===== config.mk =====
export PLATFORM = ihp-sg13g2
export DESIGN_NAME = baud_gen_frac
export DESIGN_NICKNAME = d
export VERILOG_FILES = /design/src/rtl/baud_gen_frac.sv
export SDC_FILE = /design/constraint.sdc
export NUM_CORES = 1
export LEC_CHECK = 0
export BUFFER_PORTS_ARGS = -buffer_cell sg13g2_buf_1
export CORE_MARGIN = 20
export CORE_UTILIZATION = 50
export DETAILED_ROUTE_END_ITERATION = 12
export HOLD_SLACK_MARGIN = 0.03
export PLACE_DENSITY = 0.78
export RECOVER_POWER = 25
export SLEW_MARGIN = 10
export SYNTH_ARGS = -nofsm -noshare
export SYNTH_HDL_FRONTEND = slang
export SYNTH_SLANG_ARGS = --single-unit

===== constraint.sdc =====
create_clock -name clk -period 8.99 [get_ports clk]
set_input_delay 1.798 -clock clk [delete_from_list [all_inputs] [get_ports clk]]
set_output_delay 1.798 -clock clk [all_outputs]
set_load 0.02 [all_outputs]

===== src/rtl/baud_gen_frac.sv =====
// Fractional baud-rate generator: a phase accumulator emits oversample ticks at
// baud_rate*OVS per clk_freq cycles on average, plus bit-boundary and mid-bit ticks.
module baud_gen_frac #(
  parameter int CLK_W  = 32,
  parameter int BAUD_W = 24,
  parameter int OVS    = 16
) (
  input  logic              clk,
  input  logic              rst_n,
  input  logic [CLK_W-1:0]  clk_freq,
  input  logic [BAUD_W-1:0] baud_rate,
  input  logic              enable,
  input  logic              resync,
  output logic              os_tick,
  output logic              bit_tick,
  output logic              mid_tick,
  output logic              cfg_err
);
  localparam int OVS_LG = $clog2(OVS);
  localparam int INC_W  = (BAUD_W + OVS_LG > CLK_W + 1) ? BAUD_W + OVS_LG : CLK_W + 1;

  logic [CLK_W-1:0]  shadow_clk, acc, acc_nxt;
  logic [BAUD_W-1:0] shadow_baud;
  logic [OVS_LG-1:0] os_cnt;
  logic [INC_W-1:0]  inc, inc_in;
  logic [CLK_W:0]    sum, sum_sub;
  logic              wrap, cfg_bad_in;

  assign inc    = INC_W'(shadow_baud) << OVS_LG;
  assign inc_in = INC_W'(baud_rate) << OVS_LG;

  // Evaluated on the values being shadowed so cfg_err always describes the live shadow.
  assign cfg_bad_in = (baud_rate == '0) || (clk_freq == '0) || (inc_in > INC_W'(clk_freq));

  // inc <= shadow_clk whenever accumulation runs, so the low CLK_W+1 bits hold it exactly.
  assign sum     = {1'b0, acc} + inc[CLK_W:0];
  assign wrap    = sum >= {1'b0, shadow_clk};
  assign sum_sub = sum - {1'b0, shadow_clk};
  assign acc_nxt = wrap ? sum_sub[CLK_W-1:0] : sum[CLK_W-1:0];

  always_ff @(posedge clk or negedge rst_n) begin
    if (!rst_n) begin
      shadow_clk  <= '0;
      shadow_baud <= '0;
      cfg_err     <= 1'b1;
      acc         <= '0;
      os_cnt      <= '0;
      os_tick     <= 1'b0;
      bit_tick    <= 1'b0;
      mid_tick    <= 1'b0;
    end else begin
      if (!enable) begin
        shadow_clk  <= clk_freq;
        shadow_baud <= baud_rate;
        cfg_err     <= cfg_bad_in;
      end
      if (resync || !enable || cfg_err) begin
        acc      <= '0;
        os_cnt   <= '0;
        os_tick  <= 1'b0;
        bit_tick <= 1'b0;
        mid_tick <= 1'b0;
      end else begin
        acc      <= acc_nxt;
        os_tick  <= wrap;
        bit_tick <= wrap && (os_cnt == OVS_LG'(OVS - 1));
        mid_tick <= wrap && (os_cnt == OVS_LG'(OVS / 2 - 1));
        if (wrap) os_cnt <= os_cnt + 1'b1;
      end
    end
  end
endmodule


After elaboration in Yosys (flattened, before gate mapping)
Index checks and enable logic that the tools add are counted.
{ "totals": {"regBits": 96, "output_inout_bits": 4, "word_cells": 32} }
{ "classes": {"addsub": 3, "n_lt_le_gt_ge": 2, "n_eq_ne": 2, "muxes": 7, "n_reduce_logical": 10} }
{ "op_table": {"columns": ["operator", "count"], "rows": [
  ["$mux 32", 2],
  ["$add 32x28->33", 1],
  ["$ge 33x32->1", 1],
  ["$gt 28x32->1", 1],
  ["$logic_not 32->1", 1],
  ["$sub 32x32->32", 1],
  ["$logic_not 24->1", 1],
  ["$mux 4", 2],
  ["$add 4x1->4 const B", 1],
  ["$eq 4x3->1 const B", 1],
  ["$eq 4x4->1 const B", 1],
  ["$logic_or 1x1->1", 4],
  ["$mux 1", 3],
  ["$logic_and 1x1->1", 2],
  ["$reduce_bool 2->1", 1],
  ["$logic_not 1->1", 1]
]} }

Logic depth before layout (Yosys ltp)
Gate-level depths: netlist (run 1).
{ "depth": {"ltp_word": 4, "mapped_depth": 29, "ltp_nobuf": 20} }

Worst setup path before layout (run 1)
OpenSTA, ideal clock, no wires.
{ "synth_timing": {"path_type": "register to register", "startpoint": "register shadow_baud[5]", "endpoint": "register acc[30]", "setup_ps": 127, "arrival_ps": 3436, "t_required_ps": 8863, "path_slack_ps": 5426, "path_stages_with_launch": 28, "path_buffers": 7, "path_cell_list": "dfrbpq_1 buf_8 xnor2_1 nor4_2 a221oi_1 buf_4 or2_1 buf_4 a21o_2 and3_2 o21ai_1 nand4_1 buf_4 a221oi_1 nand3_1 nand4_1 a21oi_2 o21ai_1 a221oi_1 nor4_2 nor4_1 o21ai_1 buf_4 nand3_1 buf_4 buf_8 or4_1 o21ai_1"} }
{ "synth_between": {"elab_chain_cells": 4, "word_cells_on_any_way": 5, "cone_classes": "add/sub (2); order compare (1); mux (2)"} }
{ "synth_lines": {"columns": ["element", "line", "source"], "rows": [
  ["from (decl)", "23", "logic [BAUD_W-1:0] shadow_baud;"],
  ["from (signal assigned)", "54", "shadow_baud <= baud_rate;"],
  ["$add 32x28->33 (*)", "36", "assign sum = {1'b0, acc} + inc[CLK_W:0];"],
  ["$sub 32x32->32 / $ge 33x32->1 (equally long branches)", "38, 37", null],
  ["$mux 32 (*)", "39", "assign acc_nxt = wrap ? sum_sub[CLK_W-1:0] : sum[CLK_W-1:0];"],
  ["$mux 32 (*)", "57", "if (resync || !enable || cfg_err) begin"],
  ["to (signal assigned)", "64", "acc <= acc_nxt;"],
  ["to (decl)", "22", "logic [CLK_W-1:0] shadow_clk, acc, acc_nxt;"]
]} }
Mark *: on every way between the ends. The rest lies on a longest branch, timed or not.
A chain may end at the register's enable or synchronous reset.

Worst setup path after layout (run 1)
{ "layout_timing": {"startpoint": "register shadow_baud[5]", "endpoint": "register acc[13]"} }
Same word-level chain as after synthesis.

==> summary.md, run 1 <==
| Metric | Value |
|---|---|
| Sequential Power Share | `0.477` |
| Status | `finished, violations left` |
| Post-Syn Instances | `1,057` |
| TritonCTS clock tree | `built` |
| Worst VDD drop | `around 2.3 mV` |
| Starting Density | `0.517` |
| Mapped cell area | `0.0147 mm²` |
| Chip width | `about 210 µm` |
| Endpoints failing setup | `0` |
| DR iter-0 viols | `between 500 and 600` |
| Fmax achieved | `a little under 200 MHz` |
| Int Power | `between 0.9 and 1 mW` |
| First-pass GRT wire length | `about 47,000 µm` |
| Port Buffers | `63` |
| Syn_nets | `between 1,000 and 1,500` |
| CP required | `9170 ps` |
| Worst-path clk slew | `30 ps` |
| Dpl hpwl | `24,000 µm` |
| Fraction of layout cells with a size suffix above 1 | `0.0263` |
| Sequential share of the synthesized area | `0.320` |
| Core Rows | `between 40 and 50` |
| Total grt overflow | `0` |
| Max-fanout violation count | `1` |
| Residual DRC count | `0` |
| Worst Path Arrival | `about 5300 ps` |
| Final hold vios | `0` |
| Rel. slew slack | `0.825` |
| Postcts setup bufs | `0` |
| RSZ-0062 raised after global routing | `no` |
| Area of the core | `between 0.02 and 0.03 mm²` |
| Num CTS Buffers | `17` |
| Hold_buf cts | `0` |
| Max-cap violations | `0` |
| Placer Congestion | `just over 0.5` |
| Clk_skew | `5.46 ps` |
| Tap cells | `0` |
| Layout area overhead | `5.51%` |
| Sw Pwr | `0.333 mW` |
| Crit path launch type | `register` |
| P_leak | `885 nW` |
| # fillers | `~1,600` |
| Die ar. | `0.0447 mm²` |
| Vias in the first global route | `approximately 7,400` |
| Top FF cell, synth | `dfrbpq_1` |
| Sw Ratio | `0.250` |
| Worst skew pair latency | `300 ps` |
| Initial antenna violation count | `0` |
| Storage cell area | `roughly 0.0047 mm²` |
| Setup TNS | `0 ps` |
| Final worst path period need | `between 5000 and 6000 ps` |
| H-tree depth | `4` |
| # IOs | `64` |
| Gate power share | `0.227` |
| Post-layout net count | `about 1,200` |
| Routed vias/inst | `6.92` |
| Slew of the pin with the lowest slew margin | `439 ps` |
| Clock buffer depth | `2` |
| Seq cells post-synth | `between 90 and 100` |
| Final wirelength | `approximately 30,000 µm` |
| Multi-input logic area | `between 0.008 and 0.009 mm²` |
| Metal2 Track Usage GR | `0.229` |
| Busiest grt layer | `Metal2` |
| Type of element capturing the critical path | `register` |
| Largest fanout on the critical path | `8` |
| Clock tree sinks | `96` |
| Clock share of power | `0.296` |
| Die height | `211 µm` |
| Clock root buffer | `buf_8` |
| Worst min path class | `reg2reg` |
| Overall routing resource usage | `0.0897` |
| Fin util | `0.546` |
| ANT cells | `0` |
| Final worst slack | `3830 ps` |
| Final worst-path cycle share | `0.574` |
| Violated checks | `fanout limit` |
| Netlist cell types | `36` |
| Yosys warnings | `1` |
| # resized after CTS | `0` |
| GR Util Metal4 | `0.000594` |
| Drt pass-1 iters | `5` |
| Largest net degree at the start of global routing | `17` |
| Drt wl/cell | `approximately 27 µm` |
| DP Worst Slack | `between 4000 and 5000 ps` |
| Setup CP Type | `reg2reg` |
| PwrDens | `86.0 mW/mm²` |
| GR Util Metal3 | `0.139` |
| Mean Syn Cell Area | `13.9 µm²` |
| Remaining antenna violation count | `0` |
| Vias | `about 7,600` |
| Max-slew violation count | `0` |
-- state kept, by name, indices dropped and copies added (netlist names) --
name         count
shadow_baud     24
os_cnt           4
os_tick          1
acc             32
shadow_clk      32
cfg_err          1
mid_tick         1
bit_tick         1
-- cells in the mapped netlist (16+ instances only) --
cell type | n | share of area
a21o_1 | 30 | 0.026
inv_1 | 63 | 0.023
nand4_1 | 29 | 0.021
o21ai_1 | 107 | 0.066
xnor2_1 | 64 | 0.063
a221oi_1 | 31 | 0.031
nand3b_1 | 16 | 0.014
a21oi_1 | 69 | 0.043
dfrbpq_1 | 96 | 0.32
nand2_1 | 71 | 0.035
mux2_1 | 53 | 0.065
and3_1 | 16 | 0.014
nand3_1 | 42 | 0.026
nor2_1 | 73 | 0.036
xor2_1 | 37 | 0.037
nor3_1 | 23 | 0.014
and2_1 | 27 | 0.017
nor4_1 | 24 | 0.018
nand2b_1 | 25 | 0.015
buf_1 | 59 | 0.029
-- stage by stage --
stage / cell area, µm² / std cells / power [mW] / hold WS (ps)
finish: 15500 / 1104 / 1.33 / 249
detailed placement: 14800 / 1087 / 0.936 / 241
floorplan: 14700 / 1057 / 0.872 / 237
global placement: 14800 / 1087 / 0.929 / 239
CTS: 15500 / 1104 / 1.33 / 249
global route: 15500 / 1104 / 1.39 / 259
-- power groups by stage --
stage | clock network, mW | registers (mW) | logic [mW]
after floorplan | 0 | 0.622 | 0.250
after global placement | 0 | 0.639 | 0.291
after detailed placement | 0 | 0.640 | 0.296
after CTS | 0.400 | 0.635 | 0.298
after global routing | 0.414 | 0.639 | 0.335
final | 0.395 | 0.635 | 0.303
-- placed cells by master (no fill, tap or decap), drive strengths merged --
master	instances
a21o	31
or4	3
mux2	53
or2	15
and4	8
nand2b	25
inv	63
nand4	29
nor2	74
a22oi	14
nand3b	16
a21oi	71
nor2b	15
dfrbpq	96
buf	127
or3	15
nor4	29
and3	17
nand3	42
nand2	72
a221oi	31
xor2	37
nor3	23
and2	27
xnor2	64
o21ai	107
-- per-layer routing --
| metal | wire length (µm) | up-vias | part of all wire |
|---|---|---|---|
| Metal2 | 15500 | 3480 | 0.52 |
| Metal4 | 1470 | 7 | 0.049 |
| Metal1 | - | 3880 | - |
| Metal3 | 13000 | 269 | 0.43 |
| Metal5 | 65 | - | 0.0022 |
-- worst max-delay path, cell delays in order (launching register included) --
cell and delay [ps]:
dfrbpq_1 240, xnor2_1 230, nor4_2 150, a221oi_1 420
or2_1 230, a21o_2 140, nand3_1 270, nand3_1 120
nand4_1 280, a221oi_1 300, nand3_1 190, nand4_1 130
a21oi_2 100, o21ai_1 170, a221oi_1 180, nor4_1 260
o21ai_1 120, o21ai_1 270, nand3_1 370, buf_1 250
buf_1 210, buf_1 160, o21ai_1 110, and3_1 130
-- worst paths after layout --
check                                           start                   endpoint  slack (ps)  cells past startpoint
min                             os_cnt[3]$_DFFE_PN0P_         mid_tick$_DFF_PN0_         250                      1
min in group asynchronous                       rst_n          acc[20]$_DFF_PN0_        1790                      1
max in group asynchronous                       rst_n  shadow_clk[8]$_DFFE_PN0N_        6050                      5
min reg2reg                     os_cnt[3]$_DFFE_PN0P_         mid_tick$_DFF_PN0_         250                      1
max                        shadow_baud[5]$_DFFE_PN0N_          acc[13]$_DFF_PN0_        3830                     23
max reg2reg                shadow_baud[5]$_DFFE_PN0N_          acc[13]$_DFF_PN0_        3830                     23
-- cell families (layout without fill, tap and decap cells) --
group                  Yosys count  count (layout)  share of synthesized area
flip-flops                      96              96                      0.320
multiplexers                    53              53                     0.0654
XOR/XNOR                       101             101                     0.0998
AND/OR/NAND/NOR                410             410                      0.263
buffers and inverters          143             190                     0.0736
AO/OA/AOI/OAI                  254             254                      0.179
-- layout make-up --
class,count,share of cell area
multi-input combinational,818,0.575
sequential,96,0.303
timing repair buffer,110,0.0515
clock buffer,17,0.0483
inverter,63,0.0221
No activity file was read; power rests on OpenSTA's default activity.
==> run 2, diff against run 1 <==
Settings changed: PLACE_DENSITY 0.78 to 0.8.
Clock period 8.99 ns to 4.7 ns, I/O delays scaled along.
==> run 2 against run 1 <==
  * Cell count increased by 2.7%
  * Total power increased by 93%
  * Register-to-register slack got worse by 3500 ps
  * Sequential share of layout area decreased by 0.47 points
  * The run still ends with fanout limit unresolved
  * Die area unchanged
  * Combinational power increased by 98%
  * Final area increased by 1.6%
  * Largest cell class unchanged
  * Worst hold slack improved by 2.1 ps
  * Clock power increased by 93%
  * Routed wire length increased by 0.59%
  * Core utilization increased by 0.86 points
==> summary.md, run 2 (synthesis gave the netlist of run 1 again) <==
| Metric | Value |
|---|---|
| Total grt overflow | `0 (unchanged)` |
| Vias | `7,731 (+1.2%)` |
| Endpoints failing setup | `0 (unchanged)` |
| Finished Layout Cells | `1,134 (+2.7%)` |
| Core Rows | `44 (unchanged)` |
| First-pass GRT wire length | `46,900 µm (-0.29%)` |
| Final wirelength | `30,200 µm (+0.59%)` |
| Crit path launch type | `register` |
| Hold_buf cts | `0 (unchanged)` |
| Fraction of layout cells with a size suffix above 1 | `0.0317 (+0.00548)` |
| Final hold vios | `0 (unchanged)` |
| Clock buffer depth | `2 (unchanged)` |
| Metal3 WL | `13,000 µm (about the same)` |
| Most used cell, CP | `nand4_1` |
| CP top delay family | `simple AND/OR/NAND/NOR gates` |
| Overall routing resource usage | `0.0890 (-0.000628)` |
| Setup CP Type | `reg2reg` |
| Fmax achieved | `228 MHz (+18%)` |
| Vias in the first global route | `7,407 (+0.54%)` |
| Drt wl/cell | `26.6 µm (-2.1%)` |
| Metal4 WL | `1690 µm (+15%)` |
| Max-slew violation count | `0 (unchanged)` |
| Top Layer Used | `Metal4` |
| Most frequent cells in the layout | `buf_1 (134), o21ai_1 (107), dfrbpq_1 (96), nor2_1 (73), nand2_1 (71)` |
| R2R Setup Slk | `320 ps (-3520 ps)` |
| ANT cells | `0 (unchanged)` |
| Violated checks | `fanout limit` |
| Status | `finished, violations left` |
| Tap cells | `0 (unchanged)` |
| Largest net degree at the start of global routing | `17 (unchanged)` |
| Remaining antenna violation count | `0 (unchanged)` |
| Worst skew pair latency | `310 ps (about the same)` |
| Worst r2r src | `shadow_baud[5]$_DFFE_PN0N_` |
| Routed vias/inst | `6.82 (-1.4%)` |
| Clock root buffer | `buf_8` |
| Cell breakdown of the critical path | `xnor2_1 > nor4_2 > a221oi_1 > mux2_1 > nand4_1 > nand4_1 > nand4_1 > a21o_1 > a221oi_1 > or4_1 > nand4_1 > nand3_1 > nand3_1 > a221oi_1 > nor4_2 > nor4_1 > o21ai_1 > nand3_1 > buf_1 > buf_1 > or3_1 > and3_1` |
| PwrDens | `164 mW/mm² (+90%)` |
| Largest fanout on the critical path | `6 (-2)` |
| Area of the core | `0.0284 mm² (unchanged)` |
| Die ar. | `0.0447 mm² (unchanged)` |
| Slowest-stage cell, CP | `a221oi_1` |
| Final worst path period need | `4380 ps (-773 ps)` |
| Clk_skew | `6.91 ps (+1.45 ps)` |
| Worst Path Arrival | `4570 ps (-770 ps)` |
| H-tree depth | `4 (unchanged)` |
| Drt pass-1 iters | `5 (unchanged)` |
| Setup TNS | `0 ps (unchanged)` |
| Slew of the pin with the lowest slew margin | `418 ps (-21.2 ps)` |
| Post-layout net count | `1,196 (+2.6%)` |
| Final Instance Area | `0.0157 mm² (+1.6%)` |
| Most common cell after layout, fill and taps aside | `buf_1` |
| TritonCTS clock tree | `built` |
| Clock tree sinks | `96 (unchanged)` |
| Starting Density | `0.517 (unchanged)` |
| Layout area overhead | `7.17%` |
| R2R depth | `22 (-4.3%)` |
| Max incr delay on CP | `400 ps (-20 ps)` |
| Multi-input logic area | `0.00892 mm² (+0.12%)` |
| Final worst slack | `315 ps (-3520 ps)` |
| DR iter-0 viols | `555 (-7.2%)` |
| P_leak | `876 nW (-1.1%)` |
| Worst VDD drop | `9.59 mV (+310%)` |
| Largest regs | `acc x32, shadow_clk x32, shadow_baud x24` |
| CP endpoint | `acc[16]$_DFF_PN0_` |
| Num CTS Buffers | `17 (unchanged)` |
| Type of element capturing the critical path | `register` |
| Residual DRC count | `0 (unchanged)` |
| # fillers | `1,560 (-2.0%)` |
| Dpl hpwl | `23,700 µm (-1.3%)` |
| Final worst-path cycle share | `0.933 (+0.359)` |
| Worst reg2reg path endpoint | `acc[16]$_DFF_PN0_` |
| Placed cells | `1,093 (+0.55%)` |
| # IOs | `64 (unchanged)` |
| Max-fanout violation count | `1 (unchanged)` |
| Die height | `211 µm (unchanged)` |
| Worst-path clk slew | `30 ps (about the same)` |
| RSZ-0062 raised after global routing | `no` |
| CP Buf/Inv Count | `2 (-1)` |
| Placer Congestion | `0.517 (-0.19%)` |
| Chip width | `211 µm (unchanged)` |
| Crit path launch | `shadow_baud[5]$_DFFE_PN0N_` |
| Rel. slew slack | `0.833 (+0.00846)` |
| Worst min path class | `reg2reg` |
| WL Metal2 | `15,500 µm (about the same)` |
| Storage cell area | `0.00470 mm² (unchanged)` |
| Crit path depth | `22 (-4.3%)` |
| Port Buffers | `63 (unchanged)` |
| DP Worst Slack | `199 ps (-3820 ps)` |
| CP required | `4890 ps (-4280 ps)` |
| DP Area | `0.0148 mm² (+0.29%)` |
| Fin util | `0.554 (+0.00862)` |
| Initial antenna violation count | `0 (unchanged)` |
| Max-cap violations | `0 (unchanged)` |
run 2: cell types whose count changed in the layout (fill, tap and decap cells not counted):
cell / previous run / this run
buf_4: 0 / 1
nor4_1: 24 / 23
nor4_2: 5 / 6
buf_2: 0 / 5
buf_1: 110 / 134
run 2: repair_timing:
item,CTS,global route
setup buffers,0,24
resized for setup,0,1
endpoints found under the setup margin,0,37
run 2: how the worst min path moves through the flow:
stage	start	to	slack (ps)	cells after the start
floorplan	os_cnt[3]$_DFFE_PN0P_	mid_tick$_DFF_PN0_	240	1
global placement	os_cnt[3]$_DFFE_PN0P_	mid_tick$_DFF_PN0_	240	1
detailed placement	os_cnt[3]$_DFFE_PN0P_	mid_tick$_DFF_PN0_	240	1
CTS	os_cnt[3]$_DFFE_PN0P_	mid_tick$_DFF_PN0_	250	1
global route	os_cnt[3]$_DFFE_PN0P_	mid_tick$_DFF_PN0_	270	1
finish	os_cnt[3]$_DFFE_PN0P_	mid_tick$_DFF_PN0_	250	1
run 2: cell type report:
type                            count  share of cell area
Multi-Input combinational cell    818               0.566
Clock buffer                       17              0.0476
Sequential cell                    96               0.299
Inverter                           63              0.0218
Timing Repair Buffer              140              0.0656
run 2: metal layers:
layer / vias to the layer above / global-route usage
Metal3: 289 / 0.137
Metal2: 3504 / 0.228
Metal1: 3938 / -
Metal4: 0 / 0.00148
Metal5: - / 0
run 2: report_power, final:
part	switching [mW]	internal [mW]
Clock	0.250	0.510
Combinational	0.349	0.249
Sequential	0.0525	1.16
Total	0.652	1.92
run 2: per-stage QoR:
stage / total power, mW / hold slack, ps
floorplan: 1.67 / 237
global placement: 1.78 / 241
detailed placement: 1.79 / 245
CTS: 2.56 / 253
global route: 2.68 / 267
finish: 2.58 / 251
==> run 3, diff against run 2 <==
Settings changed: ABC_AREA set to 1, PLACE_DENSITY 0.8 to 0.81.
==> run 3 against run 2 <==
  * The flow still finishes with violations (fanout limit)
  * Critical path depth up 18
  * Total power down 6.7%
  * Final area shrank 14%
  * Fmax is 13% higher
  * Worst hold slack better by 34 ps
  * Clock power down 1%
  * Non-clock buffer count decreased by 19
  * Via count shrank 17%
  * Critical endpoint is now acc[3]$_DFFE_PN0P_
  * Largest cell class unchanged
  * Highest routed layer is now Metal5
==> summary.md, run 3 <==
| Metric | Value |
|---|---|
| Setup TNS | `0 ps (unchanged)` |
| Post-Syn Instances | `976 (-7.7%)` |
| Drt pass-1 iters | `4 (-1)` |
| Clock buffer depth | `2 (unchanged)` |
| Final hold vios | `0 (unchanged)` |
| Setup CP Type | `reg2reg` |
| Mean Syn Cell Area | `12.7 µm² (-8.5%)` |
| Area of the core | `0.0238 mm² (-16%)` |
| Post-synth top area share | `0.379 (+0.0586)` |
| Max-slew violation count | `0 (unchanged)` |
| Die height | `198 µm (-6.5%)` |
| Slew of the pin with the lowest slew margin | `414 ps (-3.73 ps)` |
| Vias | `6,427 (-17%)` |
| # resized after CTS | `0 (unchanged)` |
| Violated checks | `fanout limit` |
| Overall routing resource usage | `0.0808 (-0.00824)` |
| Fraction of layout cells with a size suffix above 1 | `0.0434 (+0.0117)` |
| Netlist cell types | `28 (-22%)` |
| H-tree depth | `4 (unchanged)` |
| Most used cell, CP | `nand2_2` |
| Syn_nets | `1,036 (-7.3%)` |
| CP required | `4870 ps (-20 ps)` |
| Tap cells | `0 (unchanged)` |
| Residual DRC count | `0 (unchanged)` |
| ANT cells | `0 (unchanged)` |
| Die ar. | `0.0391 mm² (-13%)` |
| Chip width | `198 µm (-6.5%)` |
| Routed vias/inst | `5.94 (-13%)` |
| Num CTS Buffers | `17 (unchanged)` |
| Core Rows | `40 (-9.1%)` |
| PwrDens | `177 mW/mm² (+8.4%)` |
| P_leak | `705 nW (-19%)` |
| Status | `finished, violations left` |
| Worst VDD drop | `2.55 mV (-73%)` |
| Final wirelength | `23,400 µm (-23%)` |
| Slowest-stage cell, CP | `dfrbpq_1` |
| RSZ-0062 raised after global routing | `no` |
| Top cells by area, synth | `dfrbpq_1 (38%), nand2_1 (14%), inv_1 (5.9%), nand3_1 (5.6%), o21ai_1 (4.5%)` |
| Fmax achieved | `258 MHz (+13%)` |
| Endpoints failing setup | `0 (unchanged)` |
| Initial antenna violation count | `0 (unchanged)` |
| Worst skew pair latency | `300 ps (about the same)` |
| Crit path launch type | `register` |
| Most frequent cells in the layout | `nand2_1 (234), inv_1 (135), buf_1 (121), dfrbpq_1 (96), nand3_1 (77)` |
| Placed cells | `1,065 (-2.6%)` |
| Postcts setup bufs | `0 (unchanged)` |
| Hold_buf cts | `0 (unchanged)` |
| Dpl hpwl | `18,700 µm (-21%)` |
| Sequential share of the synthesized area | `0.379 (+0.0586)` |
| Final worst-path cycle share | `0.824 (-0.108)` |
| Largest net degree at the start of global routing | `17 (unchanged)` |
| Type of element capturing the critical path | `register` |
| Worst min path class | `reg2reg` |
| Commonest cells post-synth | `nand2_1 (234), inv_1 (135), dfrbpq_1 (96)` |
| Starting Density | `0.522 (+0.00475)` |
| First-pass GRT wire length | `37,200 µm (-21%)` |
| Vias in the first global route | `6,221 (-16%)` |
| Max-cap violations | `0 (unchanged)` |
| Count leader, synth | `nand2_1` |
| Port Buffers | `63 (unchanged)` |
| Most common cell after layout, fill and taps aside | `nand2_1` |
| Max-fanout violation count | `1 (unchanged)` |
| # fillers | `1,351 (-13%)` |
| Finished Layout Cells | `1,082 (-4.6%)` |
| Remaining antenna violation count | `0 (unchanged)` |
| Synth area leader | `dfrbpq_1` |
| Clock tree sinks | `96 (unchanged)` |
| Seq cells post-synth | `96 (unchanged)` |
| Final worst path period need | `3870 ps (-510 ps)` |
| Top FF cell, synth | `dfrbpq_1` |
| Worst Path Arrival | `4050 ps (-520 ps)` |
| Total grt overflow | `0 (unchanged)` |
| Max incr delay on CP | `220 ps (-180 ps)` |
| Rel. slew slack | `0.835 (+0.00149)` |
| Yosys warnings | `1 (unchanged)` |
| DR iter-0 viols | `370 (-33%)` |
| Placer Congestion | `0.488 (-5.5%)` |
| Post-layout net count | `1,144 (-4.3%)` |
| Layout area overhead | `9.16%` |
| Clk_skew | `5.25 ps (-1.66 ps)` |
| Drt wl/cell | `21.6 µm (-19%)` |
| Worst-path clk slew | `30 ps (about the same)` |
| # IOs | `64 (unchanged)` |
| TritonCTS clock tree | `built` |
| Largest regs | `acc x32, shadow_clk x32, shadow_baud x24` |
| Mapped cell area | `0.0124 mm² (-15%)` |
| Largest fanout on the critical path | `8 (+2)` |
| Clock root buffer | `buf_8` |
-- run 3: changes by cell type in the layout (fill, tap and decap cells not counted), moves of 17 or more --
cell      previous run  this run
a21o_1              30         3
a221oi_1            31         3
nand2_1             71       234
o21ai_1            107        62
xnor2_1             64        26
nand3_1             42        77
a21oi_1             69        31
nand2_2              1        26
mux2_1              53         6
nor3_1              23         6
inv_1               63       135
-- run 3: layer usage --
layer	global-route usage	vias to the layer above	routed length [µm]	part of all wire
Metal5	0	-	19	0.00081
Metal4	0.00171	3	1390	0.059
Metal3	0.112	213	8850	0.38
Metal2	0.223	2806	13100	0.56
Metal1	-	3405	-	-
-- run 3: cells by family after synthesis --
family / after synthesis / synth area share
compound gates: 109 / 0.0832
xor+xnor: 58 / 0.0678
buf+inv: 168 / 0.0992
flops: 96 / 0.379
mux: 6 / 0.00876
simple gates: 539 / 0.362
-- run 3: worst paths after layout --
check | startpoint | end | slack [ps] | cells after the start
min in group asynchronous | rst_n | acc[23]$_DFF_PN0_ | 930 | 1
max | shadow_baud[0]$_DFFE_PN0N_ | acc[3]$_DFFE_PN0P_ | 830 | 40
min | shadow_clk[31]$_DFFE_PN0N_ | shadow_clk[31]$_DFFE_PN0N_ | 290 | 2
max in group asynchronous | rst_n | shadow_baud[2]$_DFFE_PN0N_ | 2760 | 5
min reg2reg | shadow_clk[31]$_DFFE_PN0N_ | shadow_clk[31]$_DFFE_PN0N_ | 290 | 2
max reg2reg | shadow_baud[0]$_DFFE_PN0N_ | acc[3]$_DFFE_PN0P_ | 830 | 40
-- run 3: final cells by class --
type | count | area (µm²) | area share
flip-flops and latches | 96 | 4700 | 0.347
inverters | 136 | 742 | 0.0547
multi-input cells | 712 | 6490 | 0.478
clock buffers | 17 | 749 | 0.0553
repair buffers | 121 | 878 | 0.0648
-- run 3: where the power goes --
part	total (mW)	internal (mW)	switching [mW]
registers	1.20	1.17	0.0293
logic	0.454	0.180	0.274
clock network	0.751	0.509	0.241
total	2.40	1.86	0.544
-- run 3: through the flow --
step / utilization / hold slack (ps) / total power [mW] / worst slack (ps) / cell area (µm²)
final: 0.570 / 285 / 2.40 / 825 / 13600
after global routing: 0.570 / 305 / 2.50 / 436 / 13600
after CTS: 0.570 / 287 / 2.41 / 866 / 13600
after detailed placement: 0.538 / 278 / 1.65 / 924 / 12800
after global placement: 0.538 / 275 / 1.64 / 1100 / 12800
after floorplan: - / 262 / 1.56 / 1670 / 12400
-- run 3: worst max-delay path: cells and delay by family, from the launching register on --
family          cells  cell delay [ps]
flops               1              220
simple gates       35             2750
compound gates      1              160
buf+inv             4              620
